<file path="src/rtl/loader_pkg.sv">
// Shared types and constants for the boot-time instruction memory loader.
package loader_pkg;

  typedef enum logic [2:0] {
    ST_IDLE,
    ST_LEN_HI,
    ST_LEN_LO,
    ST_DATA,
    ST_CHK,
    ST_APPEND,
    ST_DONE,
    ST_ERROR
  } loader_state_e;

  localparam logic [5:0]  HLT_OPCODE = 6'b111111;
  localparam logic [31:0] HLT_WORD   = {HLT_OPCODE, 26'd0};
  localparam int          HDR_BYTES  = 2;

endpackage

</file>
<file path="src/rtl/byte_packer.sv">
// Packs four stream bytes MSB-first into a 32-bit word; word_valid fires on the 4th byte.
module byte_packer (
  input  logic        clock,
  input  logic        reset,
  input  logic        clear,
  input  logic        byte_valid,
  input  logic [7:0]  byte_data,
  output logic        word_valid,
  output logic [31:0] word_data
);

  logic [23:0] shift_q;
  logic [1:0]  cnt_q;

  assign word_valid = byte_valid && (cnt_q == 2'd3);
  assign word_data  = {shift_q, byte_data};

  always_ff @(posedge clock or posedge reset) begin
    if (reset) begin
      shift_q <= '0;
      cnt_q   <= '0;
    end else if (clear) begin
      shift_q <= '0;
      cnt_q   <= '0;
    end else if (byte_valid) begin
      shift_q <= {shift_q[15:0], byte_data};
      cnt_q   <= cnt_q + 2'd1;
    end
  end

endmodule

</file>
<file path="src/rtl/imem_loader.sv">
// Boot loader: length header, big-endian words, XOR checksum; releases the core on a verified image.
// Optional HLT append after the image is enabled by defining LOADER_HLT_APPEND_EN.
//
// state     | meaning
// ----------+-----------------------------------------------
// ST_IDLE   | waiting for start
// ST_LEN_HI | accept high byte of word count N
// ST_LEN_LO | accept low byte of N, range-check it
// ST_DATA   | accept payload bytes, one memory write per 4 bytes
// ST_CHK    | accept checksum byte and compare with running XOR
// ST_APPEND | HLT word write at address N in flight
// ST_DONE   | image verified, core_run held high
// ST_ERROR  | bad length or checksum, load_error held high
module imem_loader
  import loader_pkg::*;
#(
  parameter int ADDR_W = 10,
  parameter int DEPTH  = 1024
) (
  input  logic              clock,
  input  logic              reset,
  input  logic              start,
  input  logic [7:0]        in_data,
  input  logic              in_valid,
  output logic              in_ready,
  output logic              mem_we,
  output logic [ADDR_W-1:0] mem_addr,
  output logic [31:0]       mem_wdata,
  output logic              core_run,
  output logic              load_error,
  output logic [ADDR_W:0]   words_loaded
);

  localparam int LEN_W = 8 * HDR_BYTES;
  localparam int CNT_W = ADDR_W + 1;

`ifdef LOADER_HLT_APPEND_EN
  localparam logic [LEN_W-1:0] LEN_MAX = LEN_W'(DEPTH - 1);
`else
  localparam logic [LEN_W-1:0] LEN_MAX = LEN_W'(DEPTH);
`endif

  loader_state_e    state_q, state_d;
  logic [LEN_W-1:0] len_q;
  logic [LEN_W-1:0] len_next;
  logic [7:0]       chk_q;
  logic [CNT_W-1:0] word_cnt_q;
  logic             xfer;
  logic             start_ok;
  logic             last_word;
  logic             chk_match;
  logic             pk_word_valid;
  logic [31:0]      pk_word;

  assign in_ready   = (state_q == ST_LEN_HI) || (state_q == ST_LEN_LO) ||
                      (state_q == ST_DATA)   || (state_q == ST_CHK);
  assign core_run   = (state_q == ST_DONE);
  assign load_error = (state_q == ST_ERROR);
  assign xfer       = in_valid && in_ready;
  assign start_ok   = start && ((state_q == ST_IDLE) || (state_q == ST_DONE) ||
                                (state_q == ST_ERROR));
  assign len_next   = {len_q[LEN_W-1:8], in_data};
  assign last_word  = ({{(LEN_W-CNT_W){1'b0}}, word_cnt_q} == (len_q - LEN_W'(1)));
  assign chk_match  = (in_data == chk_q);

  byte_packer u_packer (
    .clock      (clock),
    .reset      (reset),
    .clear      (start_ok),
    .byte_valid (xfer && (state_q == ST_DATA)),
    .byte_data  (in_data),
    .word_valid (pk_word_valid),
    .word_data  (pk_word)
  );

  always_comb begin
    state_d = state_q;
    case (state_q)
      ST_IDLE:   if (start) state_d = ST_LEN_HI;
      ST_LEN_HI: if (in_valid) state_d = ST_LEN_LO;
      ST_LEN_LO: begin
        if (in_valid) begin
          if (len_next > LEN_MAX)     state_d = ST_ERROR;
          else if (len_next == '0)    state_d = ST_CHK;
          else                        state_d = ST_DATA;
        end
      end
      ST_DATA:   if (pk_word_valid && last_word) state_d = ST_CHK;
      ST_CHK: begin
        if (in_valid) begin
`ifdef LOADER_HLT_APPEND_EN
          state_d = chk_match ? ST_APPEND : ST_ERROR;
`else
          state_d = chk_match ? ST_DONE : ST_ERROR;
`endif
        end
      end
`ifdef LOADER_HLT_APPEND_EN
      ST_APPEND: state_d = ST_DONE;
`endif
      ST_DONE:   if (start) state_d = ST_LEN_HI;
      ST_ERROR:  if (start) state_d = ST_LEN_HI;
      default:   state_d = ST_IDLE;
    endcase
  end

  always_ff @(posedge clock or posedge reset) begin
    if (reset) begin
      state_q      <= ST_IDLE;
      len_q        <= '0;
      chk_q        <= '0;
      word_cnt_q   <= '0;
      mem_we       <= 1'b0;
      mem_addr     <= '0;
      mem_wdata    <= '0;
      words_loaded <= '0;
    end else begin
      state_q <= state_d;
      mem_we  <= 1'b0;
      if (start_ok) begin
        len_q        <= '0;
        chk_q        <= '0;
        word_cnt_q   <= '0;
        words_loaded <= '0;
      end
      // The checksum byte itself is not folded into the running XOR.
      if (xfer && (state_q != ST_CHK)) chk_q <= chk_q ^ in_data;
      if (xfer && (state_q == ST_LEN_HI)) len_q[LEN_W-1:8] <= in_data;
      if (xfer && (state_q == ST_LEN_LO)) len_q[7:0] <= in_data;
      if (pk_word_valid) begin
        mem_we       <= 1'b1;
        mem_addr     <= word_cnt_q[ADDR_W-1:0];
        mem_wdata    <= pk_word;
        word_cnt_q   <= word_cnt_q + CNT_W'(1);
        words_loaded <= words_loaded + CNT_W'(1);
      end
`ifdef LOADER_HLT_APPEND_EN
      if (xfer && (state_q == ST_CHK) && chk_match) begin
        mem_we       <= 1'b1;
        mem_addr     <= len_q[ADDR_W-1:0];
        mem_wdata    <= HLT_WORD;
        words_loaded <= words_loaded + CNT_W'(1);
      end
`endif
    end
  end

endmodule

</file>
<file path="config.mk">
export PLATFORM = asap7
export DESIGN_NAME = imem_loader
export DESIGN_NICKNAME = d
export VERILOG_FILES = /design/src/rtl/loader_pkg.sv /design/src/rtl/byte_packer.sv /design/src/rtl/imem_loader.sv
export SDC_FILE = /design/constraint.sdc
export NUM_CORES = 1
export LEC_CHECK = 0
export ABC_AREA = 1
export CORE_UTILIZATION = 63
export CORNER = BC
export DETAILED_ROUTE_END_ITERATION = 8
export DONT_BUFFER_PORTS = 1
export GPL_TIMING_DRIVEN = 0
export PLACE_DENSITY = 0.81
export SYNTH_ARGS = -nofsm -noshare
export SYNTH_HDL_FRONTEND = slang
export SYNTH_SLANG_ARGS = --single-unit
</file>
<file path="constraint.sdc">
# times in ps, capacitances in fF
create_clock -name clock -period 240 [get_ports clock]
set_input_delay 12 -clock clock [delete_from_list [all_inputs] [get_ports clock]]
set_output_delay 12 -clock clock [all_outputs]
set_load 1 [all_outputs]
</file>
==> results of run 1 <==
-- repair_timing --
item | CTS | global route
pin swaps | 3 | 8
endpoints found under the setup margin | 5 | 31
gates resized for setup | 0 | 6
endpoints found under the hold margin | 127 | 0
hold buffers | 52 | 0
setup buffers | 6 | 17
-- worst register-to-register path, stage delays in order (launching register included) --
cell and delay [ps]:
DFFASRHQNx1_ASAP7_75t_R 46, BUFx3_ASAP7_75t_R 22, INVx1_ASAP7_75t_R 11, NOR2x1_ASAP7_75t_R 18, NOR2x1_ASAP7_75t_R 16, XOR2x2_ASAP7_75t_R 24
NAND2x1_ASAP7_75t_R 11, NOR2x1_ASAP7_75t_R 12, NAND3x1_ASAP7_75t_R 12, NOR2x1_ASAP7_75t_R 10, AOI21x1_ASAP7_75t_R 14, NOR2x1_ASAP7_75t_R 16
AOI21x1_ASAP7_75t_R 11
-- flip-flops by register name, summed over array words and instances (netlist names) --
signal	cells
chk_q	8
len_q	16
mem_addr	10
mem_wdata	32
mem_we	1
state_q	3
u_packer.cnt_q	2
u_packer.shift_q	24
word_cnt_q	11
words_loaded	11
-- metal layers --
metal | GRT usage | share of wire | up-vias
M7 | 0 | 0 | -
M6 | 0 | 0 | 0
M5 | 0.0272 | 0.027 | 0
M4 | 0.0332 | 0.13 | 54
M3 | 0.247 | 0.52 | 488
M2 | 0.276 | 0.32 | 3606
M1 | - | - | 2407
-- stage by stage --
stage	setup slack, ps	hold slack, ps	std cells	total power (W)
5_1_grt	-6.06	3.86	967	0.00384
3_3_place_gp	-44.9	15.9	858	0.00258
2_1_floorplan	9.40	14.9	770	0.00246
6_report	-2.13	3.45	967	0.00373
3_5_place_dp	-6.21	14.7	860	0.00261
4_1_cts	0.0810	4.39	950	0.00361
-- how the worst max path moves through the flow --
| stage | startpoint | to | cells after the start |
|---|---|---|---|
| after CTS | state_q[1]$_DFFE_PP0P_ | u_packer.shift_q[14]$_DFFE_PP0P_ | 7 |
| after global routing | len_q[1]$_DFFE_PP0P_ | state_q[0]$_DFFE_PP0P_ | 11 |
| after global placement | reset | chk_q[5]$_DFFE_PP0P_ | 1 |
| after detailed placement | len_q[8]$_DFFE_PP0P_ | state_q[0]$_DFFE_PP0P_ | 10 |
| after floorplan | reset | chk_q[0]$_DFFE_PP0P_ | 1 |
| final | len_q[2]$_DFFE_PP0P_ | state_q[0]$_DFFE_PP0P_ | 12 |
-- power by group --
part	internal, W	switching [W]	leakage, nW
clock	0.000604	0.000326	5.25
sequential	0.000860	0.000156	12.3
combinational	0.000807	0.000981	37.6
-- cells in the final DEF (no fill, tap or decap), drive strengths merged, types with 2 or more instances in the layout --
master,count
INV,155
BUF,126
DFFASRHQN,118
TIEHI,118
NOR2,81
AO21,51
NAND2,50
AO32,47
AND2,17
AO22,16
XOR2,16
OAI21,14
AND3,12
AOI21,12
NAND3,12
XNOR2,11
OA21,5
OR4,5
NOR3,4
OAI22,3
OR2,2
AND5,2
-- logic make-up (layout without fill, tap and decap cells) --
kind of cell           after synthesis  in the layout
buffers and inverters              172            281
other                                1            118
XOR/XNOR                            27             27
AND/OR/NAND/NOR                    187            187
AO/OA/AOI/OAI                      148            148
flip-flops                         118            118
-- layout make-up --
type	instances	area [um2]	area share
Sequential cell	118	44.7	0.399
Multi-Input combinational cell	362	38.9	0.347
Timing Repair Buffer	77	6.68	0.0596
Inverter	148	6.60	0.0589
Tie cell	118	5.16	0.0460
Clock buffer	25	5.02	0.0447
Tap cell	88	2.57	0.0229
Buffer	24	1.90	0.0169
Clock inverter	7	0.627	0.00559
==> results.txt, run 1 <==
----------------------------------------------------
[Status]
  Status ... complete, but fails checks
  Violated checks ... negative setup slack

[Logic synthesis]
  Synth Cell Area ... a little over 90 um2
  Most used flip-flop cell after synthesis ... DFFASRHQNx1_ASAP7_75t_R
  Xor and xnor fraction of the mapped netlist area ... 0.0474
  Compound-gate portion of the synthesized area ... 0.174
  Fraction of synthesized cell area taken by the top area cell type ... 0.487
  Post-Syn Instances ... between 600 and 700
  Count of distinct cell types in the synthesized netlist ... 34
  Top post-synthesis cells by area ... DFFASRHQNx1_ASAP7_75t_R (49%), NOR2x1_ASAP7_75t_R (7.4%), INVx1_ASAP7_75t_R (6.9%), AO32x1_ASAP7_75t_R (6.0%), AO21x1_ASAP7_75t_R (4.9%)
  Post-synth ARST share ... 1.00
  Dominant combinational cell family by area after synthesis ... simple AND/OR/NAND/NOR gates
  Sequential-to-total area share from yosys stat ... 0.487
  Mean instance size in the synthesized netlist ... between 0.1 and 0.15 um2
  Fraction of the mapped netlist area in adder cells ... 0
  Synthesis Warnings ... 1
  Cell accounting for the most synthesized area ... DFFASRHQNx1_ASAP7_75t_R
  Most instantiated cells after synthesis ... INVx1_ASAP7_75t_R (145), DFFASRHQNx1_ASAP7_75t_R (118), NOR2x1_ASAP7_75t_R (78), AO21x1_ASAP7_75t_R (51)
  Most frequent cell after synthesis ... INVx1_ASAP7_75t_R
  Number of storage elements in the synthesis netlist ... ~120
  Area share of and/or/nand/nor cells after synthesis ... 0.199

[Clocking]
  Clock Tree Buf Depth ... 2
  Num CTS Buffers ... 17
  Clk Tree Root Cell ... BUFx4_ASAP7_75t_R
  Clock net sink count ... 118
  Clock tree from TritonCTS ... built
  Clock insertion delay at the later pin of the skew report ... roughly 65 ps
  Clock transition at path regs ... 11 ps
  H-tree level count ... 4

[Routing]
  Via Count ... between 6000 and 7000
  M4 Wirelength ... about 250 um
  Post-DR wirelength/cell ... just under 2 um
  Initial detailed-routing violation count ... between 100 and 150
  Routed wl M3 ... around 960 um
  Via-to-Cell Ratio ... 6.78
  Antenna Nets Post-Route ... 0
  Total iterations of the first detailed-routing run ... 4
  Total wire length ... ~1900 um
  Remaining routing DRC violations ... 0
  DRT M2 WL ... between 500 and 600 um

[Place]
  Standard cell area after detailed placement ... roughly 100 um2
  DP Wirelength ... around 1300 um
  Number of buffers inserted by port buffering ... 0
  RD Place Congestion ... ~0.6

[Critical path]
  Data required time of the critical path ... between 200 and 300 ps
  Reg2reg setup slack ... -2 ps
  Ordered cell list for the critical path ... BUFx3 > INVx1 > NOR2x1 > NOR2x1 > XOR2x2 > NAND2x1 > NOR2x1 > NAND3x1 > NOR2x1 > AOI21x1 > NOR2x1 > AOI21x1
  Largest delay share family, worst path ... simple AND/OR/NAND/NOR gates
  CP Launch Type ... flip-flop
  R2R depth ... 12
  Worst reg2reg endpoint ... state_q[0]$_DFFE_PP0P_
  Critical Path Fanout Max ... 3
  Launch point of the worst reg-to-reg path ... len_q[2]$_DFFE_PP0P_
  Critical path endpoint category ... flip-flop
  Top cell by count, worst path ... NOR2x1_ASAP7_75t_R
  Critical path start-end classification ... reg2reg
  Arr. time, crit path ... approximately 290 ps
  Buffering stage count on the worst path with inverters included ... 2
  Largest stage delay on the critical path ... between 40 and 50 ps
  Master of the slowest instance on the critical path ... DFFASRHQNx1_ASAP7_75t_R

[Die]
  Core Rows ... between 40 and 50
  Number of top-level pins ... between 60 and 70
  Die outline height ... approximately 14 um
  Chip Width ... approximately 14 um
  Area of the core ... about 140 um2
  Starting density of the core ... 0.642
  Area of the die ... about 200 um2

[Timing]
  Final Cycle Share ... 1.01
  Transition time at the pin with the least slew margin ... ~120 ps
  Final Critical Period ... 242 ps
  Total Negative Setup Slacks ... -3.88 ps
  Number of slew-limit violations in the final report ... 0
  Unrepaired setup endpoints after global routing ... true
  Final Hold Violating Endpoints ... 0
  Highest attainable clock frequency ... approximately 4100 MHz
  Clock tree skew after final layout ... 8.23 ps
  Worst slew margin relative to its limit ... 0.631
  Final setup margin ... -2.13 ps
  Setup violation total in the final timing report ... 2

[Layout]
  Antenna Cells ... 0
  Area added between synthesis and finish ... 22.0%
  Number of nets at the end of the flow ... approximately 880
  Share of cells above drive strength 1 ... 0.225
  Final core utilization ... 0.784
  Fill cell total of the finished layout ... a little over 600
  Fin area ... roughly 110 um2

[Run]
  Number of max-cap violations ... 0

[GRT]
  Via count of the first global-routing pass ... ~6000
  Global-route wire length before repair ... ~3000 um
  All-layer global routing usage ... 0.119
  Maximum number of pins on one net before global-route repair ... 46
  Congestion Overflow GR ... 0

[Hold path]
  Hold Path Class ... in2async

[Pwr]
  Pwr dens ... 33300 mW/mm2
  Leakage power total ... about 55 nW
  Maximum vdd ir drop ... 9.71 mV

----------------------------------------------------
No activity file was read; power rests on OpenSTA's default activity.
==> run 2, diff against run 1 <==
--- a/config.mk
+++ b/config.mk
@@ -11,6 +11,7 @@
 export DETAILED_ROUTE_END_ITERATION = 8
 export DONT_BUFFER_PORTS = 1
 export GPL_TIMING_DRIVEN = 0
+export MAX_ROUTING_LAYER = M5
 export PLACE_DENSITY = 0.81
 export SYNTH_ARGS = -nofsm -noshare
 export SYNTH_HDL_FRONTEND = slang
==> results.txt, run 2 (same netlist as run 1, synthesis figures left out) <==
----------------------------------------------------
[Status]
  Status ... complete, but fails checks (unchanged)
  Violated checks ... negative setup slack (unchanged)

[Timing]
  Final Critical Period ... 240 ps (was 242 ps)
  Final Hold Violating Endpoints ... 0 (unchanged)
  Unrepaired setup endpoints after global routing ... true (unchanged)
  Total Negative Setup Slacks ... -0.171 ps (was -3.88 ps)
  Clock tree skew after final layout ... 6.95 ps (was 8.23 ps)
  Setup violation total in the final timing report ... 1 (was 2)
  Final Cycle Share ... 1.00 (was 1.01)
  Highest attainable clock frequency ... 4160 MHz (was 4130 MHz)
  Number of slew-limit violations in the final report ... 0 (unchanged)
  Final setup margin ... -0.171 ps (was -2.13 ps)
  Transition time at the pin with the least slew margin ... 116 ps (was 118 ps)
  Worst slew margin relative to its limit ... 0.637 (was 0.631)

[Die]
  Area of the die ... 198 um2 (unchanged)
  Die outline height ... 14.1 um (unchanged)
  Number of top-level pins ... 69 (unchanged)
  Area of the core ... 143 um2 (unchanged)
  Starting density of the core ... 0.642 (unchanged)
  Chip Width ... 14.1 um (unchanged)
  Core Rows ... 44 (unchanged)

[Critical path]
  Worst reg2reg endpoint ... state_q[0]$_DFFE_PP0P_ (unchanged)
  Reg2reg setup slack ... -0.2 ps (was -2 ps)
  CP Launch Type ... flip-flop (unchanged)
  Arr. time, crit path ... 285 ps (was 287 ps)
  Data required time of the critical path ... 285 ps (about the same)
  R2R depth ... 12 (unchanged)
  Launch point of the worst reg-to-reg path ... len_q[2]$_DFFE_PP0P_ (unchanged)
  Critical path start-end classification ... reg2reg (unchanged)
  Critical path endpoint category ... flip-flop (unchanged)
  Critical Path Fanout Max ... 3 (unchanged)

[Routing]
  Antenna Nets Post-Route ... 0 (unchanged)
  Remaining routing DRC violations ... 0 (unchanged)
  Post-DR wirelength/cell ... 1.96 um (was 1.93 um)
  Total wire length ... 1890 um (was 1860 um)
  Total iterations of the first detailed-routing run ... 4 (unchanged)
  Initial detailed-routing violation count ... 152 (was 140)
  Via Count ... 6559 (was 6555)
  Via-to-Cell Ratio ... 6.78 (about the same)

[Layout]
  Most used cells in the layout excluding fill and tap cells ... INVx1_ASAP7_75t_R (142), DFFASRHQNx1_ASAP7_75t_R (118), TIEHIx1_ASAP7_75t_R (118), NOR2x1_ASAP7_75t_R (77), BUFx2_ASAP7_75t_R (73) (was INVx1_ASAP7_75t_R (142), DFFASRHQNx1_ASAP7_75t_R (118), TIEHIx1_ASAP7_75t_R (118), NOR2x1_ASAP7_75t_R (78), BUFx2_ASAP7_75t_R (73))
  Commonest non-fill, non-tap cell in the layout ... INVx1_ASAP7_75t_R (unchanged)
  Number of flip-flops under the largest register name ... 32 (unchanged)
  Number of standard cells in the layout, taps in and fillers out ... 967 (unchanged)
  Number of nets at the end of the flow ... 878 (unchanged)
  Antenna Cells ... 0 (unchanged)
  Register with the most flip-flops ... mem_wdata (unchanged)
  Fill cell total of the finished layout ... 607 (was 614)
  Area added between synthesis and finish ... 22.1% (was 22.0%)
  Share of cells above drive strength 1 ... 0.226 (was 0.225)
  Fin area ... 112 um2 (about the same)
  Registers with the highest flip-flop counts ... mem_wdata x32, u_packer.shift_q x24, len_q x16 (unchanged)

[Hold path]
  Hold Path Class ... in2async (unchanged)

[Place]
  Number of buffers inserted by port buffering ... 0 (unchanged)
  Placed Instances ... 860 (unchanged)
  Placement-stage worst setup slack ... -6.28 ps (was -6.21 ps)
  DP Wirelength ... 1310 um (unchanged)
  Standard cell area after detailed placement ... 100 um2 (unchanged)
  RD Place Congestion ... 0.640 (was 0.597)

[GRT]
  Global-route wire length before repair ... 3010 um (was 2990 um)
  Congestion Overflow GR ... 0 (unchanged)
  Via count of the first global-routing pass ... 6055 (was 6004)
  All-layer global routing usage ... 0.156 (was 0.119)
  Maximum number of pins on one net before global-route repair ... 46 (unchanged)

[Pwr]
  Maximum vdd ir drop ... 9.52 mV (was 9.71 mV)
  Pwr dens ... 33300 mW/mm2 (about the same)
  Leakage power total ... 55.1 nW (about the same)
  Sum of internal, switching and leakage power ... 0.00374 W (was 0.00373 W)

[Clocking]
  Clock insertion delay at the later pin of the skew report ... 64 ps (was 65 ps)
  Clock net sink count ... 118 (unchanged)
  Clock tree from TritonCTS ... built (unchanged)
  Clock Tree Buf Depth ... 2 (unchanged)
  Num CTS Buffers ... 17 (unchanged)
  Clock transition at path regs ... 11 ps (about the same)
  Clk Tree Root Cell ... BUFx4_ASAP7_75t_R (unchanged)
  H-tree level count ... 4 (unchanged)

[Run]
  Number of max-cap violations ... 0 (unchanged)

----------------------------------------------------
run 2: changes by cell type in the layout (fill, tap and decap cells not counted):
cell	change
NOR2x1_ASAP7_75t_R	-1
NOR2x2_ASAP7_75t_R	+1
run 2: how the worst max path moves through the flow:
| stage | from | end | slack, ps | depth (start not counted) |
|---|---|---|---|---|
| 6_report | len_q[2]$_DFFE_PP0P_ | state_q[0]$_DFFE_PP0P_ | -0.2 | 12 |
| 4_1_cts | len_q[10]$_DFFE_PP0P_ | state_q[0]$_DFFE_PP0P_ | 2 | 10 |
| 3_5_place_dp | len_q[8]$_DFFE_PP0P_ | state_q[0]$_DFFE_PP0P_ | -6 | 10 |
| 2_1_floorplan | reset | chk_q[0]$_DFFE_PP0P_ | 9 | 1 |
| 3_3_place_gp | reset | chk_q[5]$_DFFE_PP0P_ | -45 | 1 |
| 5_1_grt | len_q[1]$_DFFE_PP0P_ | state_q[0]$_DFFE_PP0P_ | -6 | 11 |
run 2: metal layers:
layer	wire length, um	GRT usage
M2	604	0.276
M3	974	0.249
M4	257	0.0338
M5	57	0.0296
M6	0	-
M7	0	-
run 2: cell type report:
class	instances	area, um2	share of cell area
multi-input cells	362	38.9	0.347
repair buffers	77	6.68	0.0595
plain buffers	24	1.90	0.0169
well taps	88	2.57	0.0229
inverters	148	6.60	0.0589
clock buffers	25	5.02	0.0447
clock inverters	7	0.627	0.00559
flip-flops and latches	118	44.7	0.399
tie cells	118	5.16	0.0460
run 2: what timing repair did:
| action | 4_1_cts | 5_1_grt |
|---|---|---|
| setup buffers | 8 | 15 |
| gates resized for setup | 0 | 7 |
| hold endpoints to repair | 127 | 0 |
| endpoints found under the setup margin | 6 | 11 |
| hold buffers | 52 | 0 |
| pin swaps | 3 | 8 |
run 2: where the power goes:
part / switching, W / leakage (nW) / internal (W)
logic: 0.000988 / 37.6 / 0.000808
clock network: 0.000326 / 5.25 / 0.000603
registers: 0.000154 / 12.3 / 0.000860
run 2: stage by stage:
stage | util | hold WS [ps]
floorplan | - | 14.9
global placement | 0.696 | 15.9
detailed placement | 0.701 | 14.7
CTS | 0.772 | 4.35
global route | 0.784 | 3.88
finish | 0.784 | 4.50
run 2: worst max-delay path, cell delays in order (launching register included):
cell and delay (ps):
DFFASRHQNx1_ASAP7_75t_R 46, BUFx3_ASAP7_75t_R 21, INVx1_ASAP7_75t_R 10, NOR2x1_ASAP7_75t_R 17, NOR2x1_ASAP7_75t_R 16, XOR2x2_ASAP7_75t_R 24, NAND2x1_ASAP7_75t_R 11, NOR2x1_ASAP7_75t_R 12
NAND3x1_ASAP7_75t_R 12, NOR2x1_ASAP7_75t_R 10, AOI21x1_ASAP7_75t_R 14, NOR2x1_ASAP7_75t_R 15, AOI21x1_ASAP7_75t_R 11
==> run 3, diff against run 2 <==
==> constraint.sdc (replaced) <==
# times in ps, capacitances in fF
create_clock -name clock -period 240 [get_ports clock]
set_input_delay 24 -clock clock [delete_from_list [all_inputs] [get_ports clock]]
set_output_delay 24 -clock clock [all_outputs]
set_load 1 [all_outputs]
==> results.txt, run 3 (same netlist as run 1, synthesis figures left out) <==
----------------------------------------------------
[Die]
  Area of the die ... 198 um2 (unchanged)
  Core Rows ... 44 (unchanged)
  Chip Width ... 14.1 um (unchanged)
  Die outline height ... 14.1 um (unchanged)
  Number of top-level pins ... 69 (unchanged)
  Area of the core ... 143 um2 (unchanged)
  Starting density of the core ... 0.642 (unchanged)

[Clocking]
  Clock tree from TritonCTS ... built (unchanged)
  Clock transition at path regs ... 11 ps (about the same)
  H-tree level count ... 4 (unchanged)
  Clock insertion delay at the later pin of the skew report ... 63 ps (was 64 ps)
  Clock Tree Buf Depth ... 2 (unchanged)
  Clk Tree Root Cell ... BUFx4_ASAP7_75t_R (unchanged)
  Clock net sink count ... 118 (unchanged)
  Num CTS Buffers ... 17 (unchanged)

[Status]
  Status ... complete, no violations (was complete, but fails checks)

[Place]
  DP Wirelength ... 1300 um (was 1310 um)
  Number of buffers inserted by port buffering ... 0 (unchanged)
  Standard cell area after detailed placement ... 99.9 um2 (was 100 um2)
  RD Place Congestion ... 0.638 (was 0.640)
  Placed Instances ... 859 (was 860)

[Layout]
  Number of standard cells in the layout, taps in and fillers out ... 953 (was 967)
  Antenna Cells ... 0 (unchanged)
  Registers with the highest flip-flop counts ... mem_wdata x32, u_packer.shift_q x24, len_q x16 (unchanged)
  Share of cells above drive strength 1 ... 0.217 (was 0.226)
  Area added between synthesis and finish ... 19.9% (was 22.1%)
  Commonest non-fill, non-tap cell in the layout ... INVx1_ASAP7_75t_R (unchanged)
  Number of nets at the end of the flow ... 865 (was 878)
  Register with the most flip-flops ... mem_wdata (unchanged)
  Number of flip-flops under the largest register name ... 32 (unchanged)
  Most used cells in the layout excluding fill and tap cells ... INVx1_ASAP7_75t_R (142), DFFASRHQNx1_ASAP7_75t_R (118), TIEHIx1_ASAP7_75t_R (118), NOR2x1_ASAP7_75t_R (75), BUFx2_ASAP7_75t_R (64) (was INVx1_ASAP7_75t_R (142), DFFASRHQNx1_ASAP7_75t_R (118), TIEHIx1_ASAP7_75t_R (118), NOR2x1_ASAP7_75t_R (77), BUFx2_ASAP7_75t_R (73))
  Fin area ... 110 um2 (was 112 um2)

[Timing]
  Final Cycle Share ... 1.00 (about the same)
  Transition time at the pin with the least slew margin ... 191 ps (was 116 ps)
  Unrepaired setup endpoints after global routing ... true (unchanged)
  Worst slew margin relative to its limit ... 0.402 (was 0.637)
  Number of slew-limit violations in the final report ... 0 (unchanged)
  Setup violation total in the final timing report ... 0 (was 1)
  Highest attainable clock frequency ... 4170 MHz (was 4160 MHz)
  Final Critical Period ... 240 ps (about the same)
  Clock tree skew after final layout ... 4.18 ps (was 6.95 ps)
  Final Hold Violating Endpoints ... 0 (unchanged)

[Critical path]
  Critical path endpoint category ... flip-flop (unchanged)
  Critical path start-end classification ... reg2reg (unchanged)
  Critical Path Fanout Max ... 4 (was 3)
  Reg2reg setup slack ... 0.04 ps (was -0.2 ps)
  R2R depth ... 10 (was 12)
  Launch point of the worst reg-to-reg path ... len_q[9]$_DFFE_PP0P_ (was len_q[2]$_DFFE_PP0P_)
  Arr. time, crit path ... 286 ps (was 285 ps)
  Data required time of the critical path ... 286 ps (was 285 ps)
  Worst reg2reg endpoint ... state_q[0]$_DFFE_PP0P_ (unchanged)
  CP Launch Type ... flip-flop (unchanged)

[GRT]
  All-layer global routing usage ... 0.156 (about the same)
  Maximum number of pins on one net before global-route repair ... 61 (was 46)
  Congestion Overflow GR ... 0 (unchanged)
  Via count of the first global-routing pass ... 5988 (was 6055)
  Global-route wire length before repair ... 2990 um (was 3010 um)

[Routing]
  M4 Wirelength ... 249 um (was 257 um)
  Initial detailed-routing violation count ... 183 (was 152)
  Remaining routing DRC violations ... 0 (unchanged)
  Routed wl M3 ... 948 um (was 974 um)
  Post-DR wirelength/cell ... 1.96 um (about the same)
  Via Count ... 6539 (was 6559)
  Total iterations of the first detailed-routing run ... 4 (unchanged)
  Via-to-Cell Ratio ... 6.86 (was 6.78)
  Total wire length ... 1870 um (was 1890 um)
  DRT M2 WL ... 616 um (was 604 um)
  Antenna Nets Post-Route ... 0 (unchanged)

[Hold path]
  Hold Path Class ... in2async (unchanged)

[Pwr]
  Maximum vdd ir drop ... 9.62 mV (was 9.52 mV)
  Leakage power total ... 53.2 nW (was 55.1 nW)
  Pwr dens ... 32800 mW/mm2 (was 33300 mW/mm2)

[Run]
  Number of max-cap violations ... 0 (unchanged)

----------------------------------------------------
## run 3: critical path, stage by stage, from the launching register on
cell                     delay (ps)
DFFASRHQNx1_ASAP7_75t_R          49
NAND2x1_ASAP7_75t_R              24
NOR2x1_ASAP7_75t_R               23
NAND2x1_ASAP7_75t_R              20
NOR2x2_ASAP7_75t_R               14
XOR2x2_ASAP7_75t_R               25
OR2x2_ASAP7_75t_R                14
NOR3x1_ASAP7_75t_R               11
AOI21x1_ASAP7_75t_R              15
NOR2x1_ASAP7_75t_R               15
AOI21x1_ASAP7_75t_R              11
## run 3: area by class of cell
cell class	instances	area [um2]
Inverter	148	6.62
Clock inverter	7	0.554
Sequential cell	118	44.7
Fill cell	657	32.8
Tap cell	88	2.57
Clock buffer	24	4.24
Buffer	24	1.90
Multi-Input combinational cell	362	39.1
Timing Repair Buffer	64	5.37
Tie cell	118	5.16
## run 3: per-stage QoR
stage / TNS (ps) / utilization / worst slack (ps) / power [W] / hold slack [ps]
after floorplan: 0 / - / 11.2 / 0.00246 / 26.9
final: 0 / 0.770 / 0.0386 / 0.00362 / 2.66
after global routing: -19.8 / 0.770 / -8.73 / 0.00373 / 0.466
after global placement: -4.78 / 0.696 / -2.44 / 0.00258 / 27.9
after CTS: 0 / 0.756 / 0.00788 / 0.00347 / 0.0852
after detailed placement: -10.3 / 0.698 / -5.22 / 0.00261 / 28.0
## run 3: power breakdown
part / total [W] / internal (W) / leakage, nW / switching [W]
Combinational: 0.00179 / 0.000804 / 36.6 / 0.000989
Sequential: 0.00102 / 0.000860 / 12.3 / 0.000158
Clock: 0.000805 / 0.000495 / 4.31 / 0.000309
Total: 0.00362 / 0.00216 / 53.2 / 0.00146
## run 3: worst max path at each step
| stage | startpoint | endpoint | slack (ps) | cells past startpoint |
|---|---|---|---|---|
| floorplan | len_q[8]$_DFFE_PP0P_ | state_q[1]$_DFFE_PP0P_ | 11 | 10 |
| global placement | len_q[8]$_DFFE_PP0P_ | state_q[0]$_DFFE_PP0P_ | -2 | 10 |
| detailed placement | state_q[2]$_DFFE_PP0P_ | state_q[0]$_DFFE_PP0P_ | -5 | 11 |
| CTS | len_q[10]$_DFFE_PP0P_ | state_q[0]$_DFFE_PP0P_ | 0.008 | 10 |
| global route | len_q[10]$_DFFE_PP0P_ | state_q[1]$_DFFE_PP0P_ | -9 | 10 |
| finish | len_q[9]$_DFFE_PP0P_ | state_q[0]$_DFFE_PP0P_ | 0.04 | 10 |
## run 3: repair_timing
item	in CTS	in global routing
hold buffers	40	0
setup buffers	5	18
endpoints found under the hold margin	104	0
resized for setup	0	10
setup endpoints to repair	7	38
pin swaps	2	13
cloned	0	0
## run 3: per-layer routing
layer  vias to the layer above  track usage  part of all wire
M2                        3573        0.277              0.33
M6                           0            -                 0
M5                           0       0.0251             0.028
M7                           -            -                 0
M4                          63       0.0356              0.13
M3                         522        0.247              0.51
M1                        2381            -                 -
